### src/rtl/match_req_sched.sv
// match_req_sched
// ---------------
// Per-job-PE scheduler for lazy-match request groups. It accepts one group
// of up to L strobe-masked lanes and issues the set lanes as tagged single
// requests over C match-PE request channels. Each tag is the lane index.
// In the accept cycle it pulses sync_fire to match_resp_sync. It then blocks
// further groups until the matching response group has been consumed, so at
// most one group per job PE is in flight.
//
// Optional feature macro: MATCH_REQ_SCHED_RR_EN
//   When defined, the channel fill order starts at a rotating pointer.
//   The pointer advances every cycle in which any channel is loaded.
//   When undefined, the fill order is always channel 0 first, ascending.
//
// Ports:
//   clk, rst_n          clock, synchronous active-low reset
//   req_group_valid/ready, req_group_strb[L], req_group_addr[L*AW]
//                       group handshake, lane mask, lane payloads
//   match_req_valid/ready[C], match_req_tag[C*TAG_BITS], match_req_addr[C*AW]
//                       per-channel single-lane requests
//   sync_fire, sync_strb[L]
//                       group-load pulse and mask to the response sync
//   resp_group_fire     response group consumed (valid & ready at the sync)
//   busy                scheduler is not idle

`ifndef LAZY_LEN
`define LAZY_LEN 4
`endif
`ifndef NUM_MATCH_REQ_CH
`define NUM_MATCH_REQ_CH 2
`endif
`ifndef LAZY_LEN_LOG2
`define LAZY_LEN_LOG2 2
`endif

module match_req_sched #(
  parameter int JOB_PE_IDX = 0,
  parameter int L          = `LAZY_LEN,
  parameter int C          = `NUM_MATCH_REQ_CH,
  parameter int TAG_BITS   = `LAZY_LEN_LOG2,
  parameter int AW         = 32
) (
  input  logic                  clk,
  input  logic                  rst_n,
  input  logic                  req_group_valid,
  output logic                  req_group_ready,
  input  logic [L-1:0]          req_group_strb,
  input  logic [L*AW-1:0]       req_group_addr,
  output logic [C-1:0]          match_req_valid,
  input  logic [C-1:0]          match_req_ready,
  output logic [C*TAG_BITS-1:0] match_req_tag,
  output logic [C*AW-1:0]       match_req_addr,
  output logic                  sync_fire,
  output logic [L-1:0]          sync_strb,
  input  logic                  resp_group_fire,
  output logic                  busy
);

  // JOB_PE_IDX only identifies the instance when debugging; a negative
  // index is meaningless, and nothing is built from it either way.
  if (JOB_PE_IDX < 0) begin : g_job_pe_idx_unused
  end

  typedef enum logic [1:0] {IDLE, ISSUE, WAIT_RESP} state_t;

  state_t              state_q, state_d;
  logic [C-1:0]        ch_valid_q, ch_valid_d;
  logic [TAG_BITS-1:0] ch_tag_q  [C];
  logic [TAG_BITS-1:0] ch_tag_d  [C];
  logic [AW-1:0]       ch_addr_q [C];
  logic [AW-1:0]       ch_addr_d [C];
  logic [L-1:0]        pending_q, pending_d;
  logic [L*AW-1:0]     payload_q, payload_d;
  logic                resp_seen_q, resp_seen_d;

  logic                accept;
  logic [L-1:0]        avail;
  logic [L*AW-1:0]     src;
  logic [C-1:0]        ch_free;
  logic                any_load;
  logic                found;
  int                  ch_idx;
  int                  fill_start;

`ifdef MATCH_REQ_SCHED_RR_EN
  localparam int CW = (C > 1) ? $clog2(C) : 1;
  logic [CW-1:0]       rr_ptr_q, rr_ptr_d;
`endif

  // Group handshake and status. The sync pulse is the accept itself, so the
  // response sync loads the strobe in the same cycle the group is taken.
  assign req_group_ready = (state_q == IDLE);
  assign accept          = req_group_valid & req_group_ready;
  assign sync_fire       = accept;
  assign sync_strb       = req_group_strb;
  assign busy            = (state_q != IDLE);
  assign match_req_valid = ch_valid_q;

  // Flatten the per-channel registers onto the packed output buses.
  always_comb begin
    match_req_tag  = '0;
    match_req_addr = '0;
    for (int c = 0; c < C; c++) begin
      match_req_tag[c*TAG_BITS +: TAG_BITS] = ch_tag_q[c];
      match_req_addr[c*AW +: AW]            = ch_addr_q[c];
    end
  end

  // Next-state and channel refill. "avail" starts as the set of lanes still
  // to be issued: the incoming strobe on accept, or the pending mask while
  // issuing. Channels are visited in fill order. Each free channel grabs the
  // lowest remaining lane, and that lane is removed from avail so that it
  // can never be issued twice. Whatever is left in avail becomes the new
  // pending mask. A free channel that finds nothing drops its valid, and a
  // stalled channel keeps its tag and addr untouched.
  always_comb begin
    state_d     = state_q;
    ch_valid_d  = ch_valid_q;
    ch_tag_d    = ch_tag_q;
    ch_addr_d   = ch_addr_q;
    payload_d   = payload_q;
    resp_seen_d = resp_seen_q;
    avail       = '0;
    src         = payload_q;
    ch_free     = '0;
    any_load    = 1'b0;
    found       = 1'b0;
    ch_idx      = 0;
`ifdef MATCH_REQ_SCHED_RR_EN
    fill_start  = int'(rr_ptr_q);
    rr_ptr_d    = rr_ptr_q;
`else
    fill_start  = 0;
`endif

    case (state_q)
      IDLE: begin
        if (accept) begin
          avail     = req_group_strb;
          src       = req_group_addr;
          payload_d = req_group_addr;
          ch_free   = '1;
          state_d   = (req_group_strb == '0) ? WAIT_RESP : ISSUE;
        end
      end
      ISSUE: begin
        avail   = pending_q;
        ch_free = ~ch_valid_q | match_req_ready;
        if (resp_group_fire) begin
          resp_seen_d = 1'b1;
        end
        if ((pending_q == '0) && (&ch_free)) begin
          state_d = WAIT_RESP;
        end
      end
      WAIT_RESP: begin
        if (resp_group_fire || resp_seen_q) begin
          state_d     = IDLE;
          resp_seen_d = 1'b0;
        end
      end
      default: state_d = IDLE;
    endcase

    for (int k = 0; k < C; k++) begin
      ch_idx = fill_start + k;
      if (ch_idx >= C) begin
        ch_idx = ch_idx - C;
      end
      if (ch_free[ch_idx]) begin
        found              = 1'b0;
        ch_valid_d[ch_idx] = 1'b0;
        for (int lane = 0; lane < L; lane++) begin
          if (!found && avail[lane]) begin
            found              = 1'b1;
            any_load           = 1'b1;
            ch_valid_d[ch_idx] = 1'b1;
            ch_tag_d[ch_idx]   = TAG_BITS'(lane);
            ch_addr_d[ch_idx]  = src[lane*AW +: AW];
            avail[lane]        = 1'b0;
          end
        end
      end
    end

    pending_d = avail;

`ifdef MATCH_REQ_SCHED_RR_EN
    if (any_load) begin
      rr_ptr_d = (rr_ptr_q == CW'(C - 1)) ? '0 : rr_ptr_q + 1'b1;
    end
`endif
  end

  // State registers. Reset drops any group in flight; channel valids fall
  // on the first edge that sees rst_n low.
  always_ff @(posedge clk) begin
    if (!rst_n) begin
      state_q     <= IDLE;
      ch_valid_q  <= '0;
      pending_q   <= '0;
      payload_q   <= '0;
      resp_seen_q <= 1'b0;
      for (int c = 0; c < C; c++) begin
        ch_tag_q[c]  <= '0;
        ch_addr_q[c] <= '0;
      end
`ifdef MATCH_REQ_SCHED_RR_EN
      rr_ptr_q    <= '0;
`endif
    end else begin
      state_q     <= state_d;
      ch_valid_q  <= ch_valid_d;
      pending_q   <= pending_d;
      payload_q   <= payload_d;
      resp_seen_q <= resp_seen_d;
      for (int c = 0; c < C; c++) begin
        ch_tag_q[c]  <= ch_tag_d[c];
        ch_addr_q[c] <= ch_addr_d[c];
      end
`ifdef MATCH_REQ_SCHED_RR_EN
      rr_ptr_q    <= rr_ptr_d;
`endif
    end
  end

endmodule

### config.mk
export PLATFORM = asap7
export DESIGN_NAME = match_req_sched
export DESIGN_NICKNAME = d
export VERILOG_FILES = /design/src/rtl/match_req_sched.sv
export SDC_FILE = /design/constraint.sdc
export NUM_CORES = 1
export LEC_CHECK = 0
export CAP_MARGIN = 20
export CORE_AREA = 1.2 1.2 23.3 23.5
export CORNER = BC
export CTS_CLUSTER_DIAMETER = 15
export DETAILED_ROUTE_END_ITERATION = 10
export DIE_AREA = 0 0 24.5 24.7
export DONT_BUFFER_PORTS = 1
export GPL_ROUTABILITY_DRIVEN = 0
export PLACE_DENSITY_LB_ADDON = 0.12
export SLEW_MARGIN = 20
export SYNTH_ARGS = -nofsm -noshare
export SYNTH_HDL_FRONTEND = slang
export SYNTH_SLANG_ARGS = --single-unit
export TNS_END_PERCENT = 1
### constraint.sdc
# times in ps, capacitances in fF
create_clock -name clk -period 657 [get_ports clk]
set_clock_uncertainty 5 [all_clocks]
set_input_delay 131.4 -clock clk [delete_from_list [all_inputs] [get_ports clk]]
set_output_delay 131.4 -clock clk [all_outputs]
set_load 5 [all_outputs]
==> results of run 1 <==
-- Yosys cell counts, drive strengths merged --
master  number
OAI21        3
DFFHQN     205
AO221       34
AOI221       1
OR2         96
AND3         7
OA21        44
AO211        4
AND4        71
NOR3         1
NAND2        8
AND2       165
AO21       197
BUF        133
OA211      101
NOR2       105
OR4          4
AOI21        2
AO31        32
INV        113
OR3         36
AOI22        1
NAND3        3
AOI211       3
OR5          1
-- cell usage in the layout (no fill, tap or decap), drive strengths merged, types with 3 or more instances in the layout --
cell / instances
AND3: 7
OR4: 4
BUF: 38
AO21: 197
AND4: 71
NOR2: 105
AND2: 165
OAI21: 3
AOI211: 3
DFFHQN: 205
NAND2: 8
OR3: 36
INV: 115
AO211: 4
OA211: 101
AO221: 34
OA21: 44
AO31: 32
NAND3: 3
OR2: 96
-- report_power, final --
part | switching [mW] | internal (mW)
Sequential | 0.0218 | 0.548
Combinational | 0.273 | 0.226
Clock | 0.181 | 0.215
-- cell families (layout without fill, tap and decap cells) --
group	Yosys count	count (layout)
buf+inv	246	153
simple gates	497	497
flops	205	205
compound gates	422	422
-- sequential cells by signal (all words and copies together) (netlist names) --
name / count
pending_q: 4
match_req_addr: 64
match_req_valid: 2
resp_seen_q: 1
state_q: 2
payload_q: 128
match_req_tag: 4
-- worst paths after layout --
kind                                                        end                           from  slack, ps  depth (start not counted)
worst min-delay path              match_req_tag[1]$_SDFFE_PN0P_  match_req_tag[1]$_SDFFE_PN0P_         40                          1
worst max-delay path                                  sync_fire        state_q[1]$_SDFFE_PN0P_        133                          5
worst max register to register  match_req_addr[48]$_SDFFE_PN0P_        state_q[1]$_SDFFE_PN0P_        171                         11
worst min register to register    match_req_tag[1]$_SDFFE_PN0P_  match_req_tag[1]$_SDFFE_PN0P_         40                          1
-- layout make-up --
type / instances / area (um2) / share of cell area [%]
multi-input combinational: 919 / 93.6 / 54.7
inverter: 113 / 5.00 / 2.92
tap: 164 / 4.78 / 2.79
clock inverter: 2 / 0.175 / 0.102
timing repair buffer: 17 / 2.62 / 1.53
sequential: 205 / 59.8 / 34.9
clock buffer: 21 / 5.15 / 3.01
-- worst max-delay path: stages (launching register included) --
cell and delay [ps]:
DFFHQNx1 101, BUFx3 48, NAND3x1 28, INVx5 16
BUFx16f 22, BUFx16f 39
-- routing by layer --
layer	track usage [%]	share of wire (%)	wire (um)
M7	0	0	0
M6	0	0	0
M5	3.49	6.3	307
M4	3.95	10	510
M3	17.1	43	2100
M2	21.2	40	1940
-- per-stage QoR --
stage          area, um2  hold slack [ps]  util (%)
4_1_cts              170             39.1      34.8
2_1_floorplan        169             34.0         -
6_report             171             39.9      35.1
3_5_place_dp         164             38.0      33.7
5_1_grt              171             41.2      35.1
3_3_place_gp         164             39.1      33.7
==> impl_metrics.py, run 1 <==
metrics = {
    "logic_synthesis": {
        "synth_compound_area_share_pct": 28.8,
        "synth_comb_area_leader": "compound AO/OA/AOI/OAI gates",
        "ys_ff_latch": 205,
        "syn_nets": 1508,
        "seq_area_frac_synth_pct": 35.5,
        "synth_area_leader_cell": "DFFHQNx1",
        "syn-cell-area_um2": 169,
        "yosys-top-cells-area": "DFFHQNx1, AO21x1, AND2x2",
        "synth_warnings": 1,
        "syn_avg_cell_area_um2": 0.123,
        "synth_cell_types": 32,
        "synthCells": 1370,
        "synthSimpleGateAreaFrac_pct": 26.7,
        "synth_xor_area_share_pct": 0,
        "synth_fa_ha_area_share_pct": 0,
        "synth_top_area_share_pct": 35.5,
    },
    "route": {
        "via_per_inst": 8.28,
        "vias": 11900,
        "wire_per_inst_um": 3.37,
        "drc": 0,
        "drt_iter0_markers": 261,
        "dr.pass1.iters": 4,
        "ant_nets": 0,
        "wl_um": 4860,
    },
    "cts": {
        "cts_tree": "built",
        "root_buffer": "BUFx8",
        "cts_resized": 0,
        "htree_levels": 1,
        "cts_buffer_depth": 3,
        "clk_pin_slew_ps": 13,
        "cts.sinks": 205,
        "clk_latency_ps": 65,
        "postCtsSetupRepairBufs": 0,
        "hold_buffers": 0,
        "cts_inserted_buffers": 14,
    },
    "sta": {
        "period_share_pct": 79.8,
        "report.final.slew_viol_count": 0,
        "clock.fmax_ghz": 1.91,
        "slew_headroom_pct": 30.5,
        "tns_ps": 0,
        "worstMarginPinSlew_ps": 223,
        "finalHoldViolCount": 0,
        "fin_crit_ps": 524,
        "fin_ws_ps": 133,
        "setup_viol": 0,
        "rsz0062_at_grt": "no",
    },
    "finish": {
        "nets": 1408,
        "final_cells": 1441,
        "drive_gt1_share_pct": 39.5,
        "layout-area-overhead-vs-synth_pct": 1.56,
        "n_fill_cell": 2329,
        "antenna_cells": 0,
    },
    "setup_path": {
        "cp-end-kind": "primary output",
        "path_max_fanout": 57,
        "cp-start-kind": "flip-flop",
        "critPathArrivalTime_ps": 388,
        "crit_required_ps": 521,
        "crit_type": "flip-flop to primary output",
    },
    "floorplanning": {
        "coreArea_um2": 488,
        "boundaryPins": 215,
        "die_x_um": 24.5,
        "start_util_pct": 34.5,
        "dieArea_um2": 605,
        "num_rows": 82,
        "die_h_um": 24.7,
    },
    "placed_design": {
        "dp.cells": 1413,
        "dp_hpwl_um": 3160,
        "dp_slack_ps": 199,
        "io_buffers": 0,
    },
    "grt": {
        "grt_max_degree": 203,
        "grt_pass1_vias": 10400,
        "grt_first_pass_wirelength_um": 6820,
        "grt_usage_pct": 9.30,
        "overflow": 0,
    },
    "min_path": {
        "hold_class": "flip-flop to flip-flop",
    },
    "pwr": {
        "vdd.ir_drop.worst_mv": 4.08,
        "p_leak_nw": 111,
        "p_total_mw": 1.46,
        "p_per_area_nw_per_um2": 8550,
    },
    "job": {
        "drv_cap": 0,
    },
    "run_status": {
        "status": "completed",
    },
}
No activity file was read; power rests on OpenSTA's default activity.
==> inputs of run 2 (changes only) <==
==> constraint.sdc (replaced) <==
# times in ps, capacitances in fF
create_clock -name clk -period 540 [get_ports clk]
set_clock_uncertainty 5 [all_clocks]
set_input_delay 108 -clock clk [delete_from_list [all_inputs] [get_ports clk]]
set_output_delay 108 -clock clk [all_outputs]
set_load 5 [all_outputs]
==> run 2 against run 1 <==
Compared with the run above:
- the run now ends with slew limit unresolved
- core utilization shrank 0.18 points
- final cell count shrank 0.14%
- global-route usage grew 0.18 points
- worst setup slack lost 33 ps
- power grew 21%
- die area is the same
- critical path depth shrank 1
- final area shrank 0.51%
- sequential cell count is the same
- critical path type unchanged
- largest cell class unchanged
==> impl_metrics.py, run 2 (same netlist as run 1, synthesis figures left out) <==
metrics = {
    "cts": {
        "cts.sinks": 205,
        "root_buffer": "BUFx8",
        "clk_pin_slew_ps": 12,
        "cts_inserted_buffers": 14,
        "cts_tree": "built",
        "hold_buffers": 0,
        "clk_latency_ps": 64,
        "htree_levels": 1,
        "cts_buffer_depth": 3,
        "cts_resized": 0,
        "postCtsSetupRepairBufs": 0,
    },
    "route": {
        "via_per_inst": 8.34,
        "wl_m2_um": 2060,
        "drt_iter0_markers": 294,
        "wl_um": 4940,
        "ant_nets": 0,
        "wl_m4_um": 474,
        "vias": 12000,
        "wire_per_inst_um": 3.43,
        "wl_m3_um": 2150,
        "dr.pass1.iters": 4,
        "drc": 0,
    },
    "sta": {
        "period_share_pct": 81.5,
        "worstMarginPinSlew_ps": 385,
        "tns_ps": 0,
        "rsz0062_at_grt": "no",
        "slew_headroom_pct": -20.3,
        "clock.fmax_ghz": 2.27,
        "fin_crit_ps": 440,
        "report.final.slew_viol_count": 58,
        "finalHoldViolCount": 0,
        "setup_viol": 0,
    },
    "min_path": {
        "worstHoldPathCells": 1,
        "hold_class": "flip-flop to flip-flop",
        "whs_endpoint": "match_req_tag[1]$_SDFFE_PN0P_",
        "hold_start": "match_req_tag[1]$_SDFFE_PN0P_",
    },
    "placed_design": {
        "dp_hpwl_um": 3240,
        "dp.cells": 1420,
        "io_buffers": 0,
        "dpl_cell_area_um2": 165,
    },
    "finish": {
        "layout-area-overhead-vs-synth_pct": 1.04,
        "drive_gt1_share_pct": 39.5,
        "nets": 1410,
        "antenna_cells": 0,
        "final_cells": 1439,
        "largest_register_ffs": 128,
        "fin_area_um2": 170,
        "largest_register": "payload_q",
        "final_core_util_pct": 34.9,
        "final_common_cell": "DFFHQNx1",
        "final_cell_mix": "DFFHQNx1, AO21x1, AND2x2",
    },
    "setup_path": {
        "crit_required_ps": 427,
        "crit_type": "flip-flop to primary output",
        "cp-start-kind": "flip-flop",
        "critPathArrivalTime_ps": 327,
        "timing.rr.end": "match_req_addr[52]$_SDFFE_PN0P_",
        "path_max_fanout": 91,
        "r2r_slack_ps": 106,
        "rr_worst_depth": 7,
        "reg2reg_from": "state_q[0]$_SDFFE_PN0P_",
        "cp-end-kind": "primary output",
    },
    "floorplanning": {
        "boundaryPins": 215,
        "dieArea_um2": 605,
        "start_util_pct": 34.5,
        "num_rows": 82,
        "die_h_um": 24.7,
        "die_x_um": 24.5,
        "coreArea_um2": 488,
    },
    "grt": {
        "grt_usage_pct": 9.48,
        "grt_first_pass_wirelength_um": 6980,
        "overflow": 0,
        "grt_pass1_vias": 10400,
        "grt_max_degree": 203,
    },
    "pwr": {
        "p_total_mw": 1.78,
        "p_per_area_nw_per_um2": 10400,
        "p_leak_nw": 110,
        "vdd.ir_drop.worst_mv": 4.55,
    },
    "run_status": {
        "violations": "slew limit",
        "status": "finished, violations left",
    },
    "job": {
        "drv_cap": 0,
    },
}
## run 2: changes by cell type in the layout (fill, tap and decap cells not counted)
cell / previous run / this run
BUFx3: 9 / 16
BUFx16f: 15 / 12
BUFx4f: 4 / 1
BUFx10: 1 / 0
BUFx12: 2 / 1
BUFx24: 0 / 1
INVx3: 1 / 0
INVx5: 2 / 1
## run 2: worst max-delay path: stages (launching register included)
cell      delay [ps]
DFFHQNx1          82
BUFx3             42
NAND3x1           31
INVx5             36
BUFx6f            43
## run 2: layer usage
metal | track usage, % | up-vias
M3 | 17.4 | 696
M7 | 0 | -
M6 | 0 | 0
M4 | 3.50 | 164
M2 | 22.6 | 6638
M1 | - | 4501
M5 | 3.14 | 4
## run 2: how the worst max path moves through the flow
stage / from / endpoint / depth (start not counted)
after floorplan: req_group_valid / sync_fire / 5
after global placement: req_group_valid / match_req_addr[26]$_SDFFE_PN0P_ / 7
after detailed placement: state_q[0]$_SDFFE_PN0P_ / match_req_addr[51]$_SDFFE_PN0P_ / 7
after CTS: state_q[0]$_SDFFE_PN0P_ / sync_fire / 4
after global routing: state_q[0]$_SDFFE_PN0P_ / sync_fire / 4
final: state_q[0]$_SDFFE_PN0P_ / sync_fire / 4
## run 2: area by class of cell
class	count	area, um2
Multi-Input combinational cell	919	93.6
Timing Repair Buffer	19	1.84
Sequential cell	205	59.8
Clock buffer	19	5.23
Inverter	113	5.00
Fill cell	2337	318
Tap cell	164	4.78
## run 2: power breakdown
| part | switching [mW] | internal, mW | total [mW] | leakage, nW |
|---|---|---|---|---|
| logic | 0.330 | 0.272 | 0.603 | 71.3 |
| clock network | 0.214 | 0.271 | 0.485 | 5.19 |
| registers | 0.0230 | 0.667 | 0.690 | 33.4 |
## run 2: through the flow
stage / hold WS (ps) / setup WS, ps
floorplan: 34.0 / 211
CTS: 36.2 / 87.4
global placement: 36.0 / 120
detailed placement: 35.6 / 118
finish: 35.8 / 100
global route: 37.4 / 86.2
==> inputs of run 3 (changes only) <==
--- a/config.mk
+++ b/config.mk
@@ -5,12 +5,13 @@
 export SDC_FILE = /design/constraint.sdc
 export NUM_CORES = 1
 export LEC_CHECK = 0
+export ABC_AREA = 1
 export CAP_MARGIN = 20
-export CORE_AREA = 1.2 1.2 23.3 23.5
+export CORE_AREA = 1.2 1.2 24.1 24.3
 export CORNER = BC
 export CTS_CLUSTER_DIAMETER = 15
 export DETAILED_ROUTE_END_ITERATION = 10
-export DIE_AREA = 0 0 24.5 24.7
+export DIE_AREA = 0 0 25.3 25.5
 export DONT_BUFFER_PORTS = 1
 export GPL_ROUTABILITY_DRIVEN = 0
 export PLACE_DENSITY_LB_ADDON = 0.12
==> constraint.sdc (replaced) <==
# times in ps, capacitances in fF
create_clock -name clk -period 450 [get_ports clk]
set_clock_uncertainty 5 [all_clocks]
set_input_delay 90 -clock clk [delete_from_list [all_inputs] [get_ports clk]]
set_output_delay 90 -clock clk [all_outputs]
set_load 5 [all_outputs]
==> run 3 against run 2 <==
Compared with the run above:
- worst setup slack gained 1.8 ps
- the run now ends clean
- die area rose by 6.6%
- largest power group is now combinational logic
- non-clock buffer count is 11 higher
- register-to-register slack lost 4 ps
==> impl_metrics.py, run 3 <==
metrics = {
    "run_status": {
        "status": "completed",
    },
    "placed_design": {
        "io_buffers": 0,
        "dpl_cell_area_um2": 180,
        "dp.cells": 1654,
        "dp_hpwl_um": 3370,
        "dp_slack_ps": 81.5,
    },
    "logic_synthesis": {
        "synth_fa_ha_area_share_pct": 0,
        "syn_avg_cell_area_um2": 0.114,
        "ys_ff_latch": 205,
        "synth_top_area_share_pct": 33.1,
        "yosys-top-cells-area": "DFFHQNx1, NOR2x1, AO21x1",
        "synth_xor_area_share_pct": 0,
        "post-synth-top-count-cell": "NOR2x1",
        "synth_cell_types": 27,
        "synth_commonest_cells": "NOR2x1, AO21x1, INVx1, DFFHQNx1, NAND2x1",
        "seq_area_frac_synth_pct": 33.1,
        "async_flop_share_pct": 0,
        "synth_flop_cell": "DFFHQNx1",
        "syn-cell-area_um2": 181,
        "synthCells": 1578,
        "synth_compound_area_share_pct": 28.2,
        "synth_warnings": 1,
        "synth_comb_area_leader": "compound AO/OA/AOI/OAI gates",
        "syn_nets": 1716,
        "synth_area_leader_cell": "DFFHQNx1",
        "synthSimpleGateAreaFrac_pct": 28.1,
    },
    "sta": {
        "finalHoldViolCount": 0,
        "fin_crit_ps": 348,
        "setup_viol": 0,
        "worstMarginPinSlew_ps": 202,
        "slew_headroom_pct": 36.9,
        "fin_ws_ps": 102,
        "hold_ws_ps": 26.8,
        "clock.fmax_ghz": 2.87,
        "report.final.slew_viol_count": 0,
        "rsz0062_at_grt": "no",
        "tns_ps": 0,
        "period_share_pct": 77.4,
    },
    "grt": {
        "grtUsagem2_pct": 21.7,
        "top_usage_layer": "M2",
        "grtUsagem3_pct": 17.9,
        "grt_max_degree": 69,
        "m4_usage_pct": 2.75,
        "grt_first_pass_wirelength_um": 7220,
        "grt_pass1_vias": 11600,
        "overflow": 0,
        "grt_usage_pct": 9.10,
    },
    "pwr": {
        "p_per_area_nw_per_um2": 13500,
        "vdd.ir_drop.worst_mv": 2.92,
        "p_total_mw": 2.51,
        "p_leak_nw": 108,
    },
    "setup_path": {
        "critPathArrivalTime_ps": 401,
        "crit_required_ps": 502,
        "cpMaxStageDelayCell": "NAND2x2",
        "max_stage_delay_ps": 83,
        "cp-end-kind": "flip-flop",
        "path_max_fanout": 34,
        "crit_type": "flip-flop to flip-flop",
        "crit_path_start": "state_q[0]$_SDFFE_PN0P_",
        "cp-start-kind": "flip-flop",
        "path_cells": "INVx2 -> NAND2x1 -> NOR2x1 -> NOR2x1 -> OAI21x1 -> NAND2x2 -> NOR3x1 -> NOR2x1 -> NAND2x1 -> NAND2x1 -> AOI21x1",
        "reg2reg_from": "state_q[0]$_SDFFE_PN0P_",
    },
    "finish": {
        "final_core_util_pct": 35.4,
        "final_cells": 1677,
        "final_common_cell": "NOR2x1",
        "antenna_cells": 0,
        "nets": 1638,
        "drive_gt1_share_pct": 15.9,
        "layout-area-overhead-vs-synth_pct": 2.66,
        "final_cell_mix": "NOR2x1, AO21x1, INVx1",
        "largest_register": "payload_q",
        "n_fill_cell": 2620,
        "largest_register_ffs": 128,
        "fin_area_um2": 185,
    },
    "route": {
        "drc": 0,
        "drt_iter0_markers": 222,
        "via_per_inst": 7.42,
        "dr.pass1.iters": 4,
        "wire_per_inst_um": 2.98,
        "vias": 12400,
        "ant_nets": 0,
        "wl_um": 4990,
    },
    "cts": {
        "hold_buffers": 0,
        "htree_levels": 1,
        "root_buffer": "BUFx8",
        "cts_inserted_buffers": 14,
        "clk_latency_ps": 65,
        "cts_resized": 0,
        "cts_tree": "built",
        "clk_pin_slew_ps": 13,
        "postCtsSetupRepairBufs": 0,
        "cts_buffer_depth": 3,
        "cts.sinks": 205,
    },
    "floorplanning": {
        "coreArea_um2": 524,
        "die_x_um": 25.3,
        "die_h_um": 25.5,
        "num_rows": 85,
        "boundaryPins": 215,
        "start_util_pct": 34.5,
        "dieArea_um2": 645,
    },
    "min_path": {
        "hold_start": "rst_n",
        "hold_class": "input port to flip-flop",
    },
    "job": {
        "drv_cap": 0,
    },
}
run 3: changes by cell type in the layout (fill, tap and decap cells not counted), moves of 35 or more:
cell | previous run | this run
INVx1 | 112 | 213
OA21x2 | 44 | 134
NOR3x1 | 1 | 67
AND4x1 | 70 | 1
AOI21x1 | 2 | 100
OA211x2 | 101 | 3
AND2x2 | 165 | 35
OR3x1 | 36 | 1
OAI21x1 | 3 | 39
NAND2x1 | 8 | 134
OR2x2 | 96 | 1
NOR2x1 | 105 | 267
run 3: power by group:
group	leakage [nW]	internal [mW]	switching [mW]	total, mW
combinational	69.4	0.359	0.651	1.01
clock	5.69	0.356	0.267	0.624
sequential	33.4	0.836	0.0397	0.876
run 3: path summary, 6_finish.rpt:
path	to	slack, ps	depth (start not counted)
max	match_req_addr[53]$_SDFFE_PN0P_	102	11
max reg2reg	match_req_addr[53]$_SDFFE_PN0P_	102	11
min reg2reg	match_req_tag[3]$_SDFFE_PN0P_	39	1
min	payload_q[30]$_SDFF_PN0_	27	1
run 3: layout make-up:
type	count	area, um2	area share (%)
clock inverters	1	0.0729	0.0393
inverters	219	9.68	5.22
multi-input cells	1030	102	55.1
repair buffers	30	3.15	1.70
flip-flops and latches	205	59.8	32.2
clock buffers	22	5.73	3.09
well taps	170	4.96	2.67
run 3: metal layers:
layer | part of all wire, % | routed length, um
M3 | 46 | 2290
M7 | 0 | 0
M4 | 7.5 | 376
M6 | 0 | 0
M5 | 3.5 | 176
M2 | 43 | 2150
run 3: cells by family (layout without fill, tap and decap cells):
group / Yosys count / count (layout)
buffers and inverters: 343 / 272
flip-flops: 205 / 205
AO/OA/AOI/OAI: 509 / 509
AND/OR/NAND/NOR: 521 / 521
run 3: worst max-delay path: cells and delay by family, from the launching register on:
family | cells | cell delay [ps]
AND/OR/NAND/NOR | 8 | 208
AO/OA/AOI/OAI | 2 | 27
buffers and inverters | 1 | 15
flip-flops | 1 | 70
